==> src/rtl/ad5791_readback_rx_if.sv <==
// ad5791_readback_rx_if: valid/ready channel carrying captured readback words.
interface ad5791_readback_rx_if #(
    parameter int FRAME_BITS = 24
);
    logic [FRAME_BITS-1:0] rd_data;
    logic                  rd_valid;
    logic                  rd_ready;
    modport master (output rd_data, rd_valid, input rd_ready);
    modport slave  (input rd_data, rd_valid, output rd_ready);
endinterface

==> src/rtl/ad5791_readback_rx.sv <==
// ad5791_readback_rx: oversampled AD5791 SDO readback deserialiser with a one-word valid/ready buffer.
// Optional AD5791_RX_GLITCH_FILTER_EN: 2-sample filter on PMD_clk/PMD_sync, adding one cycle of latency.
module ad5791_readback_rx #(
    parameter int FRAME_BITS  = 24,
    parameter int SYNC_STAGES = 2,
    parameter bit SAMPLE_EDGE = 1'b0
) (
    input  logic                        aclk,
    input  logic                        reset,
    input  logic                        PMD_clk,
    input  logic                        PMD_sync,
    input  logic                        PMD_sdo,
    input  logic                        capture_en,
    ad5791_readback_rx_if.master        rd,
    output logic                        frame_err,
    output logic                        overrun,
    input  logic                        overrun_clr,
    output logic [15:0]                 frame_count
);
    typedef enum logic [1:0] {IDLE, SHIFT, CHECK} state_t;

    localparam logic [5:0] FULL = 6'(FRAME_BITS);
    localparam logic [5:0] SAT  = 6'(FRAME_BITS + 1);

    logic [SYNC_STAGES-1:0] clk_sr, sync_sr, sdo_sr;
    logic clk_f, sync_f, sdo_f;
    logic clk_d, sync_d, sdo_q;
    logic clk_edge, sync_rise, sync_fall;

    state_t                state, state_n;
    logic [5:0]            bit_cnt, bit_cnt_n;
    logic [FRAME_BITS-1:0] shreg, shreg_n, data_n;
    logic                  valid_n, err_n, ovr_n, good, load;
    logic [15:0]           count_n;

    // Bring the DAC pin copies into the aclk domain; SYNC idles high.
    always_ff @(posedge aclk or posedge reset)
        if (reset) begin
            clk_sr  <= '0;
            sync_sr <= '1;
            sdo_sr  <= '0;
        end else begin
            clk_sr  <= {clk_sr[SYNC_STAGES-2:0], PMD_clk};
            sync_sr <= {sync_sr[SYNC_STAGES-2:0], PMD_sync};
            sdo_sr  <= {sdo_sr[SYNC_STAGES-2:0], PMD_sdo};
        end

`ifdef AD5791_RX_GLITCH_FILTER_EN
    logic clk_p, sync_p, clk_h, sync_h, sdo_p;
    assign clk_f  = (clk_sr[SYNC_STAGES-1] == clk_p) ? clk_p : clk_h;
    assign sync_f = (sync_sr[SYNC_STAGES-1] == sync_p) ? sync_p : sync_h;
    assign sdo_f  = sdo_p;
    // A new level is accepted only once two consecutive samples agree; sdo is delayed to stay aligned.
    always_ff @(posedge aclk or posedge reset)
        if (reset) begin
            clk_p  <= 1'b0;
            sync_p <= 1'b1;
            clk_h  <= 1'b0;
            sync_h <= 1'b1;
            sdo_p  <= 1'b0;
        end else begin
            clk_p  <= clk_sr[SYNC_STAGES-1];
            sync_p <= sync_sr[SYNC_STAGES-1];
            clk_h  <= clk_f;
            sync_h <= sync_f;
            sdo_p  <= sdo_sr[SYNC_STAGES-1];
        end
`else
    assign clk_f  = clk_sr[SYNC_STAGES-1];
    assign sync_f = sync_sr[SYNC_STAGES-1];
    assign sdo_f  = sdo_sr[SYNC_STAGES-1];
`endif

    // Edge register plus registered edge pulses; sdo is captured alongside the clock pulse.
    always_ff @(posedge aclk or posedge reset)
        if (reset) begin
            clk_d     <= 1'b0;
            sync_d    <= 1'b1;
            clk_edge  <= 1'b0;
            sync_rise <= 1'b0;
            sync_fall <= 1'b0;
            sdo_q     <= 1'b0;
        end else begin
            clk_d     <= clk_f;
            sync_d    <= sync_f;
            clk_edge  <= SAMPLE_EDGE ? (clk_f & ~clk_d) : (~clk_f & clk_d);
            sync_rise <= sync_f & ~sync_d;
            sync_fall <= ~sync_f & sync_d;
            sdo_q     <= sdo_f;
        end

    // Frame FSM, buffer handshake and status next-state logic.
    always_comb begin
        state_n   = state;
        bit_cnt_n = bit_cnt;
        shreg_n   = shreg;
        good      = (state == CHECK) && (bit_cnt == FULL);
        load      = good && (!rd.rd_valid || rd.rd_ready);
        err_n     = (state == CHECK) && (bit_cnt != FULL);
        data_n    = load ? shreg : rd.rd_data;
        valid_n   = load || (rd.rd_valid && !rd.rd_ready);
        ovr_n     = (good && !load) || (overrun && !overrun_clr);
        count_n   = frame_count + 16'(load);
        case (state)
            IDLE: if (sync_fall && capture_en) begin
                state_n   = SHIFT;
                bit_cnt_n = '0;
                shreg_n   = '0;
            end
            SHIFT: if (sync_rise) begin
                state_n = CHECK;
            end else if (clk_edge) begin
                shreg_n   = {shreg[FRAME_BITS-2:0], sdo_q};
                bit_cnt_n = (bit_cnt == SAT) ? SAT : bit_cnt + 6'd1;
            end
            default: state_n = IDLE;
        endcase
    end

    // State, datapath and output registers.
    always_ff @(posedge aclk or posedge reset)
        if (reset) begin
            state       <= IDLE;
            bit_cnt     <= '0;
            shreg       <= '0;
            rd.rd_data  <= '0;
            rd.rd_valid <= 1'b0;
            frame_err   <= 1'b0;
            overrun     <= 1'b0;
            frame_count <= '0;
        end else begin
            state       <= state_n;
            bit_cnt     <= bit_cnt_n;
            shreg       <= shreg_n;
            rd.rd_data  <= data_n;
            rd.rd_valid <= valid_n;
            frame_err   <= err_n;
            overrun     <= ovr_n;
            frame_count <= count_n;
        end
endmodule

==> src/flat_wrapper.sv <==
// flat-port wrapper written by rule: the top's interface ports become plain ports
module ad5791_readback_rx_flat 
#(
    parameter int FRAME_BITS  = 24,
    parameter int SYNC_STAGES = 2,
    parameter bit SAMPLE_EDGE = 1'b0
)
  (aclk, reset, PMD_clk, PMD_sync, PMD_sdo, capture_en, frame_err, overrun, overrun_clr, frame_count, rd_rd_data, rd_rd_valid, rd_rd_ready);
  ad5791_readback_rx_if #(.FRAME_BITS(FRAME_BITS)) rd_i ();
  input  logic aclk;
  input  logic reset;
  input  logic PMD_clk;
  input  logic PMD_sync;
  input  logic PMD_sdo;
  input  logic capture_en;
  output logic frame_err;
  output logic overrun;
  input  logic overrun_clr;
  output logic [15:0] frame_count;
  output wire logic [$bits(rd_i.rd_data)-1:0] rd_rd_data;
  output wire logic [$bits(rd_i.rd_valid)-1:0] rd_rd_valid;
  input wire logic [$bits(rd_i.rd_ready)-1:0] rd_rd_ready;
  assign rd_rd_data = rd_i.rd_data;
  assign rd_rd_valid = rd_i.rd_valid;
  assign rd_i.rd_ready = rd_rd_ready;
  ad5791_readback_rx #(.FRAME_BITS(FRAME_BITS), .SYNC_STAGES(SYNC_STAGES), .SAMPLE_EDGE(SAMPLE_EDGE)) u_core (.aclk(aclk), .reset(reset), .PMD_clk(PMD_clk), .PMD_sync(PMD_sync), .PMD_sdo(PMD_sdo), .capture_en(capture_en), .rd(rd_i), .frame_err(frame_err), .overrun(overrun), .overrun_clr(overrun_clr), .frame_count(frame_count));
endmodule
==> config.mk <==
export PLATFORM = ihp-sg13g2
export DESIGN_NAME = ad5791_readback_rx_flat
export DESIGN_NICKNAME = d
export VERILOG_FILES = /design/src/rtl/ad5791_readback_rx_if.sv /design/src/rtl/ad5791_readback_rx.sv /design/src/flat_wrapper.sv
export SDC_FILE = /design/constraint.sdc
export NUM_CORES = 1
export LEC_CHECK = 0
export ABC_AREA = 1
export BUFFER_PORTS_ARGS = -buffer_cell sg13g2_buf_4
export CAP_MARGIN = 20
export CORE_MARGIN = 20
export CORE_UTILIZATION = 38
export DETAILED_ROUTE_END_ITERATION = 10
export SLEW_MARGIN = 20
export SYNTH_ARGS = -nofsm -noshare
export SYNTH_HDL_FRONTEND = slang
export SYNTH_SLANG_ARGS = --single-unit
==> constraint.sdc <==
create_clock -name aclk -period 4.5 [get_ports aclk]
set_clock_uncertainty 0.05 [all_clocks]
set_input_delay 0 -clock aclk [delete_from_list [all_inputs] [get_ports aclk]]
set_output_delay 0 -clock aclk [all_outputs]
set_load 0.03 [all_outputs]
==> ihp-sg13g2_excerpts/config.mk <==
# From ihp-sg13g2/config.mk (excerpt)
# A value set with ?= is a default, which the design's own settings replace.
export DONT_USE_CELLS += \
sg13g2_lgcp_1 \
sg13g2_sighold \
sg13g2_slgcp_1 \
sg13g2_dfrbp_2
export MIN_ROUTING_LAYER    ?= Metal2
export MAX_ROUTING_LAYER    ?= Metal5
==> ihp-sg13g2_excerpts/tech.lef <==
# From ihp-sg13g2/lef/sg13g2_tech.lef (excerpt)
LAYER Metal2
  TYPE ROUTING ;
  DIRECTION VERTICAL ;
  PITCH 0.48 ;
  WIDTH 0.20 ;
END Metal2
LAYER Metal3
  TYPE ROUTING ;
  DIRECTION HORIZONTAL ;
  PITCH 0.42 ;
  WIDTH 0.20 ;
END Metal3
LAYER Metal4
  TYPE ROUTING ;
  DIRECTION VERTICAL ;
  PITCH 0.48 ;
  WIDTH 0.20 ;
END Metal4
LAYER Metal5
  TYPE ROUTING ;
  DIRECTION HORIZONTAL ;
  PITCH 0.42 ;
  WIDTH 0.20 ;
END Metal5
# From ihp-sg13g2/lef/sg13g2_stdcell.lef (excerpt)
SITE CoreSite
  CLASS CORE ;
  SIZE 0.48 BY 3.78 ;
END CoreSite
==> ihp-sg13g2_excerpts/setRC.tcl <==
# From ihp-sg13g2/setRC.tcl (excerpt)
# Resistance in kohm and capacitance in pF, per um of wire. Final timing uses extracted values instead.
set_layer_rc -layer Metal2 -resistance 2.53519E-03 -capacitance 1.69121E-04
set_layer_rc -layer Metal3 -resistance 1.54329E-03 -capacitance 1.82832E-04
set_layer_rc -layer Metal4 -resistance 6.31424E-04 -capacitance 1.66454E-04
set_layer_rc -layer Metal5 -resistance 6.84051E-04 -capacitance 8.57431E-05
set_wire_rc -signal -resistance 2.07259E-03 -capacitance 1.73072E-04
set_wire_rc -clock -resistance 2.48603E-03 -capacitance 1.44812E-04
==> ihp-sg13g2_excerpts/cells.lib <==
/* Excerpt of the cell library that the flow read, with its values unchanged. Cells: for some kinds
   of gate, the type with the most instances after synthesis (run 1). It also covers part of the
   worst setup path after synthesis (run 1). Some of that path's arcs have their delay table, with
   only the index points near the path's slews and loads. The other tables are samples, cut to their
   first index points. Other cells, attributes and tables are omitted. */
/* ihp-sg13g2/lib/sg13g2_stdcell_typ_1p20V_25C.lib */
library (sg13g2_stdcell_typ_1p20V_25C) {
  delay_model : table_lookup;
  capacitive_load_unit (1,pf);
  leakage_power_unit : "1pW";
  time_unit : "1ns";
  voltage_unit : "1V";
  nom_temperature : 25;
  nom_voltage : 1.2;
  operating_conditions (sg13g2_stdcell_typ_1p20V_25C) {
    process : 1;
    temperature : 25;
    voltage : 1.2;
  }
  power_lut_template (POWER_7x7ds1) {
    variable_1 : input_transition_time;
    variable_2 : total_output_net_capacitance;
  }
  lu_table_template (TIMING_DELAY_7x7ds1) {
    variable_1 : input_net_transition;
    variable_2 : total_output_net_capacitance;
  }
  power_lut_template (passive_POWER_7x1ds1) {
    variable_1 : input_transition_time;
  }
  cell (sg13g2_a21oi_1) {
    area : 9.072;
    cell_leakage_power : 114.477;
    pin (Y) {
      direction : "output";
      function : "!((A1*A2)+B1)";
      internal_power () {
        related_pin : "B1";
        rise_power (POWER_7x7ds1) {
          index_1 ("0.0186, 0.0966");
          index_2 ("0.001, 0.0234");
          values ( \
            "0.00220478, 0.00264468", \
            "0.00214634, 0.00240001" \
          );
        }
      }
    }
    pin (A1) {
      direction : "input";
      capacitance : 0.00301392;
    }
    pin (A2) {
      direction : "input";
      capacitance : 0.00304949;
    }
    pin (B1) {
      direction : "input";
      capacitance : 0.00287829;
    }
  }
  cell (sg13g2_dfrbpq_1) {
    area : 48.9888;
    cell_leakage_power : 510.516;
    pin (Q) {
      direction : "output";
      function : "IQ";
      timing () {
        related_pin : "CLK";
        timing_sense : non_unate;
        timing_type : rising_edge;
        cell_rise (TIMING_DELAY_7x7ds1) {
          index_1 ("0.0186, 0.0966");
          index_2 ("0.001, 0.0234, 0.039");
          values ( \
            "0.156312, 0.221556, 0.264872", \
            "0.193883, 0.259702, 0.303134" \
          );
        }
      }
    }
    pin (CLK) {
      direction : "input";
      capacitance : 0.00276968;
      internal_power () {
        rise_power (passive_POWER_7x1ds1) {
          index_1 ("0.0186, 0.0966, 0.174");
          values ( \
            "0.0110468, 0.0106605, 0.0106869" \
          );
        }
      }
    }
    pin (D) {
      direction : "input";
      capacitance : 0.00141962;
    }
    pin (RESET_B) {
      direction : "input";
      capacitance : 0.00508666;
    }
    ff (IQ,IQN) {
      clear : "RESET_B'";
      clocked_on : "CLK";
      next_state : "D";
    }
  }
  cell (sg13g2_inv_1) {
    area : 5.4432;
    cell_leakage_power : 63.0032;
    pin (Y) {
      direction : "output";
      function : "!(A)";
      timing () {
        related_pin : "A";
        timing_sense : negative_unate;
        timing_type : combinational;
        cell_rise (TIMING_DELAY_7x7ds1) {
          index_1 ("0.0186, 0.0966");
          index_2 ("0.001, 0.0234");
          values ( \
            "0.0205647, 0.0848969", \
            "0.0398334, 0.127379" \
          );
        }
      }
    }
    pin (A) {
      direction : "input";
      capacitance : 0.00286745;
    }
  }
  cell (sg13g2_nand2_1) {
    area : 7.2576;
    pin (Y) {
      direction : "output";
      function : "!(A*B)";
      timing () {
        related_pin : "A";
        timing_sense : negative_unate;
        timing_type : combinational;
        cell_fall (TIMING_DELAY_7x7ds1) {
          index_1 ("0.0186, 0.0966, 0.174");
          index_2 ("0.001, 0.0234, 0.039");
          values ( \
            "0.0301493, 0.124142, 0.187883", \
            "0.0529312, 0.165599, 0.230177", \
            "0.0657727, 0.201198, 0.27019" \
          );
        }
      }
    }
    pin (A) {
      direction : "input";
      capacitance : 0.00288593;
    }
    pin (B) {
      direction : "input";
      capacitance : 0.00297812;
    }
  }
  cell (sg13g2_nand3_1) {
    area : 9.072;
    pin (Y) {
      direction : "output";
      function : "!(A*B*C)";
      timing () {
        related_pin : "A";
        timing_sense : negative_unate;
        timing_type : combinational;
        cell_fall (TIMING_DELAY_7x7ds1) {
          index_1 ("0.0186, 0.0966, 0.174, 0.3294");
          index_2 ("0.001, 0.0234");
          values ( \
            "0.0439296, 0.180243", \
            "0.0694206, 0.217081", \
            "0.0856332, 0.252329", \
            "0.108146, 0.311207" \
          );
        }
      }
    }
    pin (A) {
      direction : "input";
      capacitance : 0.00287977;
    }
    pin (B) {
      direction : "input";
      capacitance : 0.00300949;
    }
    pin (C) {
      direction : "input";
      capacitance : 0.00297917;
    }
  }
  cell (sg13g2_nand4_1) {
    area : 10.8864;
    pin (Y) {
      direction : "output";
      function : "!(A*B*C*D)";
      timing () {
        related_pin : "A";
        timing_sense : negative_unate;
        timing_type : combinational;
        cell_fall (TIMING_DELAY_7x7ds1) {
          index_1 ("0.0186, 0.0966, 0.174");
          index_2 ("0.001, 0.0234");
          values ( \
            "0.0571422, 0.23621", \
            "0.0832838, 0.269501", \
            "0.101703, 0.302745" \
          );
        }
      }
    }
    pin (A) {
      direction : "input";
      capacitance : 0.00287103;
    }
    pin (B) {
      direction : "input";
      capacitance : 0.00301034;
    }
    pin (C) {
      direction : "input";
      capacitance : 0.00302907;
    }
    pin (D) {
      direction : "input";
      capacitance : 0.00299934;
    }
  }
  cell (sg13g2_nor2_1) {
    area : 7.2576;
    cell_leakage_power : 82.9235;
    pin (Y) {
      direction : "output";
      function : "!(A+B)";
    }
    pin (A) {
      direction : "input";
      capacitance : 0.00304068;
    }
    pin (B) {
      direction : "input";
      capacitance : 0.00291906;
    }
  }
  cell (sg13g2_nor3_1) {
    area : 9.072;
    pin (Y) {
      direction : "output";
      function : "!(A+B+C)";
      timing () {
        related_pin : "C";
        timing_sense : negative_unate;
        timing_type : combinational;
        cell_rise (TIMING_DELAY_7x7ds1) {
          index_1 ("0.0966, 0.174");
          index_2 ("0.001, 0.0234");
          values ( \
            "0.079928, 0.28532", \
            "0.0963977, 0.315647" \
          );
        }
      }
    }
    pin (A) {
      direction : "input";
      capacitance : 0.00301098;
    }
    pin (B) {
      direction : "input";
      capacitance : 0.00302226;
    }
    pin (C) {
      direction : "input";
      capacitance : 0.00289876;
    }
  }
  cell (sg13g2_nor3_2) {
    area : 16.3296;
    pin (Y) {
      direction : "output";
      function : "!(A+B+C)";
      timing () {
        related_pin : "C";
        timing_sense : negative_unate;
        timing_type : combinational;
        cell_rise (TIMING_DELAY_7x7ds1) {
          index_1 ("0.0186, 0.0966, 0.174, 0.3294");
          index_2 ("0.001, 0.0468, 0.078");
          values ( \
            "0.0462979, 0.253526, 0.390759", \
            "0.0695274, 0.282839, 0.420789", \
            "0.0837911, 0.313448, 0.451341", \
            "0.103388, 0.372808, 0.514885" \
          );
        }
      }
    }
    pin (A) {
      direction : "input";
      capacitance : 0.00575969;
    }
    pin (B) {
      direction : "input";
      capacitance : 0.0057518;
    }
    pin (C) {
      direction : "input";
      capacitance : 0.00557185;
    }
  }
}
# ---- After elaboration in Yosys (flattened, before gate mapping)
# Index checks and enable logic that the tools add are counted.
dict set report classes {
  n_eq_ne 9
  reduce_logical 18
  mux 12
  bitwise 6
  add_sub_neg 2
}
# operator count
set ops {}
lappend ops {{24-bit two-way mux} 3}
lappend ops {{24-bit case mux with 2 select lines} 1}
lappend ops {{6-bit two-way mux} 4}
lappend ops {{16-bit by 1-bit adder with 16-bit output} 1}
lappend ops {{6-bit by 5-bit == test with 1-bit output, second input constant} 2}
lappend ops {{6-bit case mux with 2 select lines} 1}
lappend ops {{1-bit logical AND} 7}
lappend ops {{6-bit by 1-bit adder with 6-bit output, second input constant} 1}
lappend ops {{2-bit by 1-bit inequality test with 1-bit output, second input constant} 3}
lappend ops {{6-bit by 5-bit inequality test with 1-bit output, second input constant} 1}
lappend ops {{1-bit logical NOT} 4}
lappend ops {{2-bit two-way mux} 2}
lappend ops {{2-bit case mux with 2 select lines} 1}
lappend ops {{4-bit AND reduction} 1}
lappend ops {{1-bit AND} 3}
lappend ops {{1-bit logical OR} 3}
lappend ops {{1-bit NOT} 3}
lappend ops {{2-bit by 1-bit == test with 1-bit output, second input constant} 1}
lappend ops {{2-bit == test, second input constant} 1}
lappend ops {{2-bit logical NOT} 1}
lappend ops {{2-bit inequality test, second input constant} 1}
lappend ops {{2-bit AND reduction} 1}
lappend ops {{2-bit nonzero test} 1}
dict set report word_totals {
  reg_bits 87
  inputBits 8
  elab_cells 64
}

# ---- Longest topological paths before layout
# Gate-level depths: netlist (run 1).
dict set report depth {
  ltp_word 6
  mapped_depth 13
  ltp_nobuf 13
}

# ---- Worst setup path before layout (run 1)
# No wires, ideal clock.
dict set report synth_path {
  path_type {reg2reg}
  from {register u_core.bit_cnt[3]}
  to {register u_core.frame_count[15]}
  required_ps 4331
  path_slack_ps 2523
  synth_period_minus_slack_ps 1977
  arrival_ps 1808
  n_path_buf 0
  stages_incl_launch_ff 13
  setup_ps 119
  cell_sequence {dfrbpq_1 -> nand2_1 -> inv_1 -> nand3_1 -> nor3_2 -> nand4_1 -> nor3_2 -> nand4_1 -> nor3_2 -> nand3_1 -> nor3_1 -> nand3_1 -> nand2_1}
}
dict set report synth_via {
  elab_chain_len 4
}
# element line_no
set synth_rtl {}
lappend synth_rtl {{start: declaration} ad5791_readback_rx.sv:31} ;# logic [5:0] bit_cnt, bit_cnt_n;
lappend synth_rtl {{start signal: assignment} ad5791_readback_rx.sv:133} ;# bit_cnt <= bit_cnt_n;
lappend synth_rtl {{6-bit by 5-bit == test with 1-bit output} ad5791_readback_rx.sv:97} ;# good = (state == CHECK) && (bit_cnt == FULL);
lappend synth_rtl {{1-bit logical AND} ad5791_readback_rx.sv:97}
lappend synth_rtl {{1-bit logical AND} ad5791_readback_rx.sv:98} ;# load = good && (!rd.rd_valid || rd.rd_ready);
lappend synth_rtl {{16-bit by 1-bit adder with 16-bit output} ad5791_readback_rx.sv:103} ;# count_n = frame_count + 16'(load);
lappend synth_rtl {{net u_core.count_n[15]} ad5791_readback_rx.sv:34} ;# logic [15:0] count_n;
lappend synth_rtl {{end signal: assignment} ad5791_readback_rx.sv:139} ;# frame_count <= count_n;
lappend synth_rtl {{end: declaration} ad5791_readback_rx.sv:18} ;# output logic [15:0] frame_count
# The timed path passes the listed nets, and every way through them passes these cells.
# A chain may end at the register's enable or synchronous reset.

# ---- Worst setup path after layout (run 1)
# Same ends and word-level chain as after synthesis.

# ---- The excerpt's cells in the synthesized netlist (run 1)
# cell count total_area_um2
set synth_cells_by_type {}
lappend synth_cells_by_type {dfrbpq_1 87 4262.0}
lappend synth_cells_by_type {inv_1 47 255.8}
lappend synth_cells_by_type {nor2_1 34 246.8}
lappend synth_cells_by_type {a21oi_1 32 290.3}
lappend synth_cells_by_type {nand3_1 32 290.3}
lappend synth_cells_by_type {nand2_1 8 58.1}
lappend synth_cells_by_type {nor3_1 5 45.4}
lappend synth_cells_by_type {nor3_2 3 49.0}
lappend synth_cells_by_type {nand4_1 3 32.7}
lappend synth_cells_by_type {{types not in the excerpt (8)} 64 611.4}
lappend synth_cells_by_type {total 315 6141.7}

# ---- Slew, load and delay along the worst setup path after synthesis (run 1)
# No wires, ideal clock.
dict set report synth_path_start {
  path_type {reg2reg}
  launch_clk_at_ns 0.0000
}
# cell pins edges input_transition_ns fanout load_cap_pF cell_delay_ns
set synth_path_arcs {}
lappend synth_path_arcs {dfrbpq_1 {CLK to Q} {rise to rise} 0.0000 4 0.0125 0.1807}
lappend synth_path_arcs {nand2_1 {A to Y} {rise to fall} 0.0612 2 0.0059 0.0653}
lappend synth_path_arcs {inv_1 {A to Y} {fall to rise} 0.0527 2 0.0058 0.0451}
lappend synth_path_arcs {nand3_1 {A to Y} {rise to fall} 0.0383 3 0.0114 0.1148}
lappend synth_path_arcs {nor3_2 {C to Y} {fall to rise} 0.1198 6 0.0146 0.1387}
lappend synth_path_arcs {nand4_1 {A to Y} {rise to fall} 0.1386 4 0.0159 0.2221}
lappend synth_path_arcs {nor3_2 {C to Y} {fall to rise} 0.2161 5 0.0170 0.1732}
lappend synth_path_arcs {nand4_1 {A to Y} {rise to fall} 0.1652 3 0.0136 0.2120}
lappend synth_path_arcs {nor3_2 {C to Y} {fall to rise} 0.1970 4 0.0141 0.1542}
lappend synth_path_arcs {nand3_1 {A to Y} {rise to fall} 0.1461 4 0.0130 0.1652}
lappend synth_path_arcs {nor3_1 {C to Y} {fall to rise} 0.1447 3 0.0111 0.1871}
lappend synth_path_arcs {nand3_1 {A to Y} {rise to fall} 0.1889 1 0.0029 0.1019}
lappend synth_path_arcs {nand2_1 {B to Y} {fall to rise} 0.0774 1 0.0014 0.0473}
dict set report synth_path_end {
  arrival_ns 1.8075
  required_ns 4.3306
  path_slack_ns 2.5230
}

==> flow_summary.ini, run 1 <==
[worst_setup_path]
critical_path.max_stage_delay_ns = 0.32
worst-path-buf-inv = 1
slowest_stage = sg13g2_nand4_1
worst_setup_path_end_kind = flop
timing.critical_path.from_type = flop
startpoint_to_endpoint_class_of_the_critical_path = reg2reg
timing.critical_path.max_delay_family = simple AND/OR/NAND/NOR gates
regToRegSetupSlack_ns = 2.07
worstPathMaxFanout = 7
worst-endpoint-required_ns = 4.66
worst_ep_arrival_time_ns = 2.59
crit_path_cell_trace = nand2_1 -> inv_1 -> nand3_1 -> nor3_2 -> nand4_1 -> nor3_2 -> nand4_1 -> nor3_2 -> nand3_1 -> nor3_1 -> nand3_1 -> nand2_1

[global_route]
global_route.overflow_total = 0
global_route.usage.total_pct = 4.61
grt_pass1_wl_um = 14900
antenna_found_initial = 0
maximum_number_of_pins_on_one_net_before_global_route_repair = 17
grt_pass1_vias = 2469

[yosys]
cell_area_after_technology_mapping_um2 = 6140
ys_seq_elements = 87
syn_area_per_cell_um2 = 19.5
synth.area.top_cells = sg13g2_dfrbpq_1 69%, sg13g2_a21oi_1 4.7%, sg13g2_nand3_1 4.7%, sg13g2_o21ai_1 4.4%, sg13g2_inv_1 4.2%
postSynthCellCount = 315
synth.lib_cells_used.distinct = 17
yosysTopAreaCellShare_pct = 69.4
synth_nets = 323
seq_area_frac_synth_pct = 69.4
synth_warnings = 1
yosysTopAreaCell = sg13g2_dfrbpq_1

[power_and_ir_drop]
power.ir.vdd_worst_uv = 4680
fin_total_pwr_mw = 1.57
power_density_nw_per_um2 = 208
leakagePower_nw = 529

[die]
fp.dieArea_um2 = 27900
floorplan.io_pins = 51
start_util_pct = 40.1
n_tap_cell = 0
die-width_um = 167
die_height_um = 167
fp-row-count = 32
floorplan.core_area_um2 = 15300

[drt]
drt-pass1-iter-count = 4
totalWireLength_um = 9040
first_iter_violations = 81
postRouteAntennaNets = 0
drc = 0
via_density_per_instance = 5.66
via_count = 2348
route.detailed.wl_per_inst_um = 21.8

[clock_network]
cts_tree = done
cts_made_buffers = 17
cts_resized = 0
max-clock-path-buffers = 2
clockRootBuffer = sg13g2_buf_4
clk_latency_ns = 0.33
cts.sinks = 87
clk_pin_slew_worst_paths_ns = 0.03
cts_max_level = 4

[cells_and_area]
antenna_cells = 0
layoutNonFillerInstCount = 415
fin_area_um2 = 7560
nNetsFinal = 416
synthToLayoutAreaGrowth_pct = 23.0
mostFrequentLayoutCell = sg13g2_dfrbpq_1
post_route_cells_drive_above_1_share_pct = 16.9
mostFrequentLayoutCells = 87 x sg13g2_dfrbpq_1, 56 x sg13g2_inv_1, 51 x sg13g2_buf_4, 34 x sg13g2_nor2_1
nFillCells = 876

[sta]
maxClockFrequency_mhz = 412
fin_crit_sh_pct = 54.0
fin_setup_tns_ns = 0
fin_ws_ns = 2.07
drv_slew = 0
slew_headroom_pct = 88.3
number_of_failing_hold_endpoints_at_the_final_stage = 0
rsz0062_at_grt = false
pins_over_their_fanout_limit = 1
timing_worst_slew_pin_value_ns = 0.292
final_period_minus_worst_setup_slack_ns = 2.43
report.final.setup_viol = 0

[run_status]
failing_checks = max-fanout violations
run_status = complete, but fails checks

[placed_design]
io_buffers = 50
place_ws_ns = 2.04
place_area_um2 = 6980
place.detailed.hpwl_um = 6880
globalplace.congestion = 0.498
dp.cells = 381

[run]
cap_violations = 0

[hold_path]
worst_hold_path_type = in2reg
[layout make-up]
class	instances	area [um^2]	area share [%]
clock inverter	9	49.0	0.648
inverter	47	256	3.39
multi-input combinational	168	1530	20.2
clock buffer	17	392	5.19
timing repair buffer	87	1070	14.1
sequential	87	4260	56.4
[metal layers]
metal	wire [um]	vias up	part of all wire (%)	track usage (%)
Metal5	25	-	0.28	0
Metal4	67	3	0.74	0
Metal3	4060	15	45	7.39
Metal2	4890	1043	54	11.5
Metal1	-	1287	-	-
[power by group]
part,internal [mW],switching [mW]
combinational,0.0214,0.0406
clock,0.274,0.188
sequential,1.04,0.00969
[cell usage after synthesis (all sizes together)]
| master | count |
|---|---|
| xor2 | 5 |
| and2 | 2 |
| xnor2 | 4 |
| o21ai | 30 |
| dfrbpq | 87 |
| a21o | 1 |
| buf | 13 |
| nor3 | 8 |
| nand4 | 3 |
| a22oi | 1 |
| nand3 | 32 |
| nand2 | 8 |
| nor2 | 34 |
| a21oi | 32 |
| inv | 47 |
| nor2b | 8 |
[flip-flops by register name, indices dropped and copies added, names as in the netlist]
name,cells
u_core.clk_edge,1
u_core.clk_sr,2
u_core.overrun,1
u_core.sync_rise,1
u_core.frame_count,16
u_core.rd.rd_valid,1
u_core.sync_fall,1
u_core.sync_sr,2
u_core.bit_cnt,6
u_core.sdo_q,1
u_core.clk_d,1
u_core.state,2
u_core.sdo_sr,2
u_core.shreg,24
u_core.frame_err,1
u_core.sync_d,1
u_core.rd.rd_data,24
[final timing paths]
check | startpoint | endpoint | cells past startpoint
worst min register to register | u_core.sdo_sr[1] | u_core.sdo_q | 0
worst max-delay path | u_core.bit_cnt[3] | u_core.frame_count[15] | 12
worst max register to register | u_core.bit_cnt[3] | u_core.frame_count[15] | 12
max in group asynchronous | reset | u_core.shreg[0] | 6
min in group asynchronous | reset | u_core.rd.rd_data[21] | 3
worst min-delay path | PMD_sdo | u_core.sdo_sr[0] | 2
[metrics by stage]
step,util (%),hold WS (ns)
3_3_place_gp,45.6,0.0426
6_report,49.3,0.0890
2_1_floorplan,-,-0.0178
4_1_cts,49.3,0.0721
5_1_grt,49.3,0.0560
3_5_place_dp,45.6,0.0421
[cell families after synthesis]
group,Yosys count,synth area share (%)
buffers and inverters,60,5.70
AOI/OAI and AO/OA,64,9.54
and+or+nand+nor,95,13.2
xor gates and xnor gates,9,2.13
DFF,87,69.4
[what timing repair did]
| item | in CTS | in global routing |
|---|---|---|
| hold buffers | 8 | 0 |
| endpoints found under the hold margin | 11 | 0 |
| setup buffers | 0 | 0 |
No activity file was read; power rests on OpenSTA's default activity.
==> inputs of run 2 (changes only) <==
==> constraint.sdc (replaced) <==
create_clock -name aclk -period 2.54 [get_ports aclk]
set_clock_uncertainty 0.05 [all_clocks]
set_input_delay 0 -clock aclk [delete_from_list [all_inputs] [get_ports aclk]]
set_output_delay 0 -clock aclk [all_outputs]
set_load 0.03 [all_outputs]
==> flow_summary.ini, run 2 (synthesized netlist as in run 1, its figures left out) <==
[run]
cap_violations = 0

[die]
n_tap_cell = 0
fp-row-count = 32
floorplan.io_pins = 51
fp.dieArea_um2 = 27900
die-width_um = 167
floorplan.core_area_um2 = 15300
start_util_pct = 40.1
die_height_um = 167

[hold_path]
worstHoldStart = PMD_sdo
hold_end = u_core.sdo_sr[0]
min_path_cells = 2
worst_hold_path_type = in2reg

[sta]
pins_over_their_fanout_limit = 1
report.final.setup_viol = 0
rsz0062_at_grt = false
slew_headroom_pct = 89.7
fin_crit_sh_pct = 86.9
number_of_failing_hold_endpoints_at_the_final_stage = 0
maxClockFrequency_mhz = 453
drv_slew = 0
timing_worst_slew_pin_value_ns = 0.259
final_period_minus_worst_setup_slack_ns = 2.21
fin_setup_tns_ns = 0

[drt]
highest-signal-layer = Metal4
totalWireLength_um = 9650
via_count = 2370
first_iter_violations = 88
dr_wl_metal3_um = 4200
postRouteAntennaNets = 0
drt-pass1-iter-count = 4
route.detailed.wl_per_inst_um = 23.0
via_density_per_instance = 5.64
wl_metal2_um = 5430
drc = 0
metal4_length_um = 23

[worst_setup_path]
worst_ep_arrival_time_ns = 2.38
startpoint_to_endpoint_class_of_the_critical_path = reg2reg
worst_setup_path_end_kind = flop
regToRegSetupSlack_ns = 0.33
r2r_path_start = u_core.bit_cnt[3]
worst-endpoint-required_ns = 2.71
worstPathMaxFanout = 6
reg2reg_to = u_core.frame_count[15]
timing.critical_path.from_type = flop
timing.reg2reg.worst_path_depth = 14

[cells_and_area]
synthToLayoutAreaGrowth_pct = 23.8
nFillCells = 852
multi_input_area_um2 = 1540
nNetsFinal = 421
largest_registers = u_core.rd.rd_data (24), u_core.shreg (24), u_core.frame_count (16)
antenna_cells = 0
seqCellArea_um2 = 4260
post_route_cells_drive_above_1_share_pct = 17.1
mostFrequentLayoutCells = 87 x sg13g2_dfrbpq_1, 56 x sg13g2_inv_1, 51 x sg13g2_buf_4, 34 x sg13g2_nor2_1, 33 x sg13g2_buf_1
mostFrequentLayoutCell = sg13g2_dfrbpq_1

[clock_network]
cts_tree = done
clockRootBuffer = sg13g2_buf_4
cts.sinks = 87
clk_pin_slew_worst_paths_ns = 0.04
cts_max_level = 4
max-clock-path-buffers = 2
cts_made_buffers = 17
clk_latency_ns = 0.34

[power_and_ir_drop]
p_comb_share_pct = 4.1
sw_frac_of_total_pct = 15.5
leakagePower_nw = 533
fin_total_pwr_mw = 2.80
power.ir.vdd_worst_uv = 5040
sequentialPowerShare_pct = 66.4
internal_power_mw = 2.37
power_switching_uw = 434
power.clock.fraction_pct = 29.5
power_density_nw_per_um2 = 369

[global_route]
grt_pass1_vias = 2547
antenna_found_initial = 0
maximum_number_of_pins_on_one_net_before_global_route_repair = 17
global_route.overflow_total = 0
grt_pass1_wl_um = 15400
global_route.usage.total_pct = 4.86

[placed_design]
io_buffers = 50
place.detailed.hpwl_um = 7210
globalplace.congestion = 0.493

[run_status]
failing_checks = max-fanout violations
run_status = complete, but fails checks
-- run 2: how the worst max path moves through the flow --
| stage | startpoint | to | slack, ns | cells past startpoint |
|---|---|---|---|---|
| 2_1_floorplan | u_core.bit_cnt[3] | u_core.frame_count[15] | 0.56 | 12 |
| 3_3_place_gp | u_core.bit_cnt[3] | u_core.frame_count[15] | 0.29 | 12 |
| 3_5_place_dp | u_core.bit_cnt[3] | u_core.frame_count[15] | 0.09 | 12 |
| 4_1_cts | u_core.bit_cnt[0] | u_core.frame_count[15] | 0.08 | 11 |
| 5_1_grt | u_core.bit_cnt[3] | u_core.frame_count[15] | 0.01 | 14 |
| 6_report | u_core.bit_cnt[3] | u_core.frame_count[15] | 0.33 | 14 |
-- run 2: power groups by stage --
stage	logic, mW	registers (mW)	clock network [mW]
CTS	0.117	1.86	0.846
detailed placement	0.108	1.88	0
global placement	0.103	1.88	0
floorplan	0.0700	1.88	0
global route	0.129	1.86	0.893
finish	0.116	1.86	0.826
-- run 2: stage by stage --
stage	setup WS, ns	util, %	instance area, um^2	instances	hold WS [ns]
after floorplan	0.563	-	6140	315	-0.0178
after global placement	0.289	45.7	7000	383	0.0422
after detailed placement	0.0872	45.7	7000	383	0.0419
after CTS	0.0817	49.4	7570	417	0.0663
after global routing	0.0141	49.6	7600	420	0.0529
final	0.333	49.6	7600	420	0.0804
-- run 2: timing repair --
item | 4_1_cts | 5_1_grt
setup buffers | 0 | 3
endpoints found under the hold margin | 12 | 0
gates resized for setup | 0 | 1
hold buffers | 8 | 0
endpoints found under the setup margin | 0 | 3
-- run 2: critical path: stages, from the launching register on --
cell             delay, ns
sg13g2_dfrbpq_1       0.21
sg13g2_nand2_1        0.08
sg13g2_inv_1          0.06
sg13g2_nand3_1        0.16
sg13g2_nor3_2         0.22
sg13g2_nand4_1        0.16
sg13g2_buf_2          0.11
sg13g2_nor3_2         0.14
sg13g2_nand4_1        0.20
sg13g2_nor3_2         0.17
sg13g2_nand3_1        0.22
sg13g2_nor2_1         0.13
sg13g2_nand3_1        0.09
sg13g2_nand2_1        0.05
sg13g2_nand2_1        0.04
-- run 2: cell type report --
class	instances	share of cell area, %
Sequential cell	87	56.1
Multi-Input combinational cell	168	20.2
Timing Repair Buffer	92	14.5
Clock buffer	17	5.16
Inverter	47	3.37
Clock inverter	9	0.645
-- run 2: layer usage --
layer,track usage [%],vias up
Metal5,0,-
Metal3,7.47,8
Metal2,12.6,1064
Metal1,-,1298
Metal4,0,0
==> inputs of run 3 (changes only) <==
--- a/config.mk
+++ b/config.mk
@@ -11,6 +11,7 @@
 export CORE_MARGIN = 20
 export CORE_UTILIZATION = 38
 export DETAILED_ROUTE_END_ITERATION = 10
+export RECOVER_POWER = 50
 export SLEW_MARGIN = 20
 export SYNTH_ARGS = -nofsm -noshare
 export SYNTH_HDL_FRONTEND = slang
==> constraint.sdc (replaced) <==
create_clock -name aclk -period 2.7 [get_ports aclk]
set_clock_uncertainty 0.05 [all_clocks]
set_input_delay 0 -clock aclk [delete_from_list [all_inputs] [get_ports aclk]]
set_output_delay 0 -clock aclk [all_outputs]
set_load 0.03 [all_outputs]
==> flow_summary.ini, run 3 (synthesized netlist as in run 1, its figures left out) <==
[die]
die-width_um = 167
fp-row-count = 32
floorplan.io_pins = 51
start_util_pct = 40.1
n_tap_cell = 0
fp.dieArea_um2 = 27900
die_height_um = 167
floorplan.core_area_um2 = 15300

[placed_design]
io_buffers = 50
globalplace.congestion = 0.495
place.detailed.hpwl_um = 6920
place_ws_ns = 0.357

[global_route]
global_route.usage.total_pct = 4.64
maximum_number_of_pins_on_one_net_before_global_route_repair = 17
grt_pass1_vias = 2563
antenna_found_initial = 0
global_route.overflow_total = 0
grt_pass1_wl_um = 15000
metal2_usage_pct = 11.2
gr-max-usage-layer = Metal2
metal4_usage_pct = 0
groute.layer.metal3.usage_pct = 7.75

[clock_network]
clk_latency_ns = 0.33
cts_max_level = 4
clk_pin_slew_worst_paths_ns = 0.03
clockRootBuffer = sg13g2_buf_4
cts_tree = done
max-clock-path-buffers = 2
cts.sinks = 87
cts_made_buffers = 17

[sta]
pins_over_their_fanout_limit = 1
slew_headroom_pct = 88.9
fin_ws_ns = 0.449
drv_slew = 0
final_period_minus_worst_setup_slack_ns = 2.25
fin_setup_tns_ns = 0
rsz0062_at_grt = false
number_of_failing_hold_endpoints_at_the_final_stage = 0
maxClockFrequency_mhz = 444
timing_worst_slew_pin_value_ns = 0.278
fin_crit_sh_pct = 83.4
report.final.setup_viol = 0

[cells_and_area]
nFillCells = 875
antenna_cells = 0
nNetsFinal = 420
synthToLayoutAreaGrowth_pct = 18.4
mostFrequentLayoutCell = sg13g2_dfrbpq_1
post_route_cells_drive_above_1_share_pct = 5.73
largest_registers = u_core.rd.rd_data (24), u_core.shreg (24), u_core.frame_count (16)
mostFrequentLayoutCells = 87 x sg13g2_dfrbpq_1, 75 x sg13g2_buf_1, 56 x sg13g2_inv_1, 34 x sg13g2_nor2_1

[worst_setup_path]
worst-endpoint-required_ns = 2.86
worst_setup_path_startpoint = u_core.bit_cnt[3]
worstPathMaxFanout = 5
timing.critical_path.from_type = flop
r2r_path_start = u_core.bit_cnt[3]
startpoint_to_endpoint_class_of_the_critical_path = reg2reg
crit_path_cell_trace = nand2_1 -> inv_1 -> nand3_1 -> nor3_2 -> nand4_1 -> buf_2 -> nor3_2 -> nand4_1 -> nor3_2 -> nand3_1 -> nor3_1 -> nand3_1 -> nand2_1
worstSetupEndpoint = u_core.frame_count[15]
reg2reg_to = u_core.frame_count[15]
critical_path.max_stage_delay_ns = 0.26
slowest_stage = sg13g2_nand4_1
regToRegSetupSlack_ns = 0.45
timing.reg2reg.worst_path_depth = 13
worst_ep_arrival_time_ns = 2.41
worst_setup_path_end_kind = flop

[drt]
drt-pass1-iter-count = 4
via_density_per_instance = 5.58
drc = 0
route.detailed.wl_per_inst_um = 21.7
first_iter_violations = 129
totalWireLength_um = 9110
via_count = 2337
postRouteAntennaNets = 0

[power_and_ir_drop]
power.ir.vdd_worst_uv = 5460
leakagePower_nw = 544
power_density_nw_per_um2 = 361

[run_status]
run_status = complete, but fails checks
failing_checks = max-fanout violations

[run]
cap_violations = 0

[hold_path]
worst_hold_path_type = reg2reg
run 3: cell types whose count changed in the layout (fill, tap and decap cells not counted):
cell / before / now
sg13g2_buf_1: 33 / 75
sg13g2_buf_4: 51 / 4
sg13g2_nor3_1: 4 / 5
sg13g2_dlygate4sd2_1: 0 / 4
sg13g2_nor3_2: 4 / 3
run 3: final cells by class:
type	instances	area (um^2)	area share, %
Clock buffer	17	392	5.39
Clock inverter	9	49.0	0.673
Inverter	47	256	3.52
Multi-Input combinational cell	168	1530	21.0
Sequential cell	87	4260	58.6
Timing Repair Buffer	91	786	10.8
run 3: metrics by stage:
stage / std cells / instance area [um^2] / hold WS [ns] / total power [mW] / util, %
3_3_place_gp: 383 / 7000 / 0.0426 / 1.86 / 45.7
6_report: 419 / 7270 / 0.143 / 2.63 / 47.5
4_1_cts: 417 / 7570 / 0.0733 / 2.65 / 49.4
5_1_grt: 419 / 7270 / 0.147 / 2.71 / 47.5
2_1_floorplan: 315 / 6140 / -0.0178 / 1.84 / -
3_5_place_dp: 383 / 7000 / 0.0421 / 1.87 / 45.7
run 3: how the worst min path moves through the flow:
stage	from	cells past startpoint	end	slack, ns
final	u_core.sync_sr[0]	0	u_core.sync_sr[1]	0.14
after global routing	u_core.sync_sr[0]	0	u_core.sync_sr[1]	0.15
after CTS	PMD_sdo	2	u_core.sdo_sr[0]	0.07
after detailed placement	PMD_sdo	1	u_core.sdo_sr[0]	0.04
after global placement	PMD_sdo	1	u_core.sdo_sr[0]	0.04
after floorplan	PMD_clk	0	u_core.clk_sr[0]	-0.02
run 3: critical path: cells and delay by family, from the launching register on:
kind,cells,cell delay [ns]
AND/OR/NAND/NOR,11,1.70
flip-flops,1,0.21
buffers and inverters,2,0.16
run 3: timing repair:
action	in CTS	in global routing
setup buffers	0	2
hold endpoints to repair	12	0
gates resized for setup	0	0
hold buffers	8	0
endpoints found under the setup margin	0	2
run 3: layer usage:
layer / share of wire [%] / routed length (um)
Metal2: 53 / 4830
Metal4: 1.0 / 91
Metal5: 0 / 0
Metal3: 46 / 4190
run 3: where the power goes:
| part | switching, mW | internal (mW) |
|---|---|---|
| logic | 0.0689 | 0.0350 |
| registers | 0.0159 | 1.73 |
| clock network | 0.316 | 0.456 |
| total | 0.400 | 2.23 |
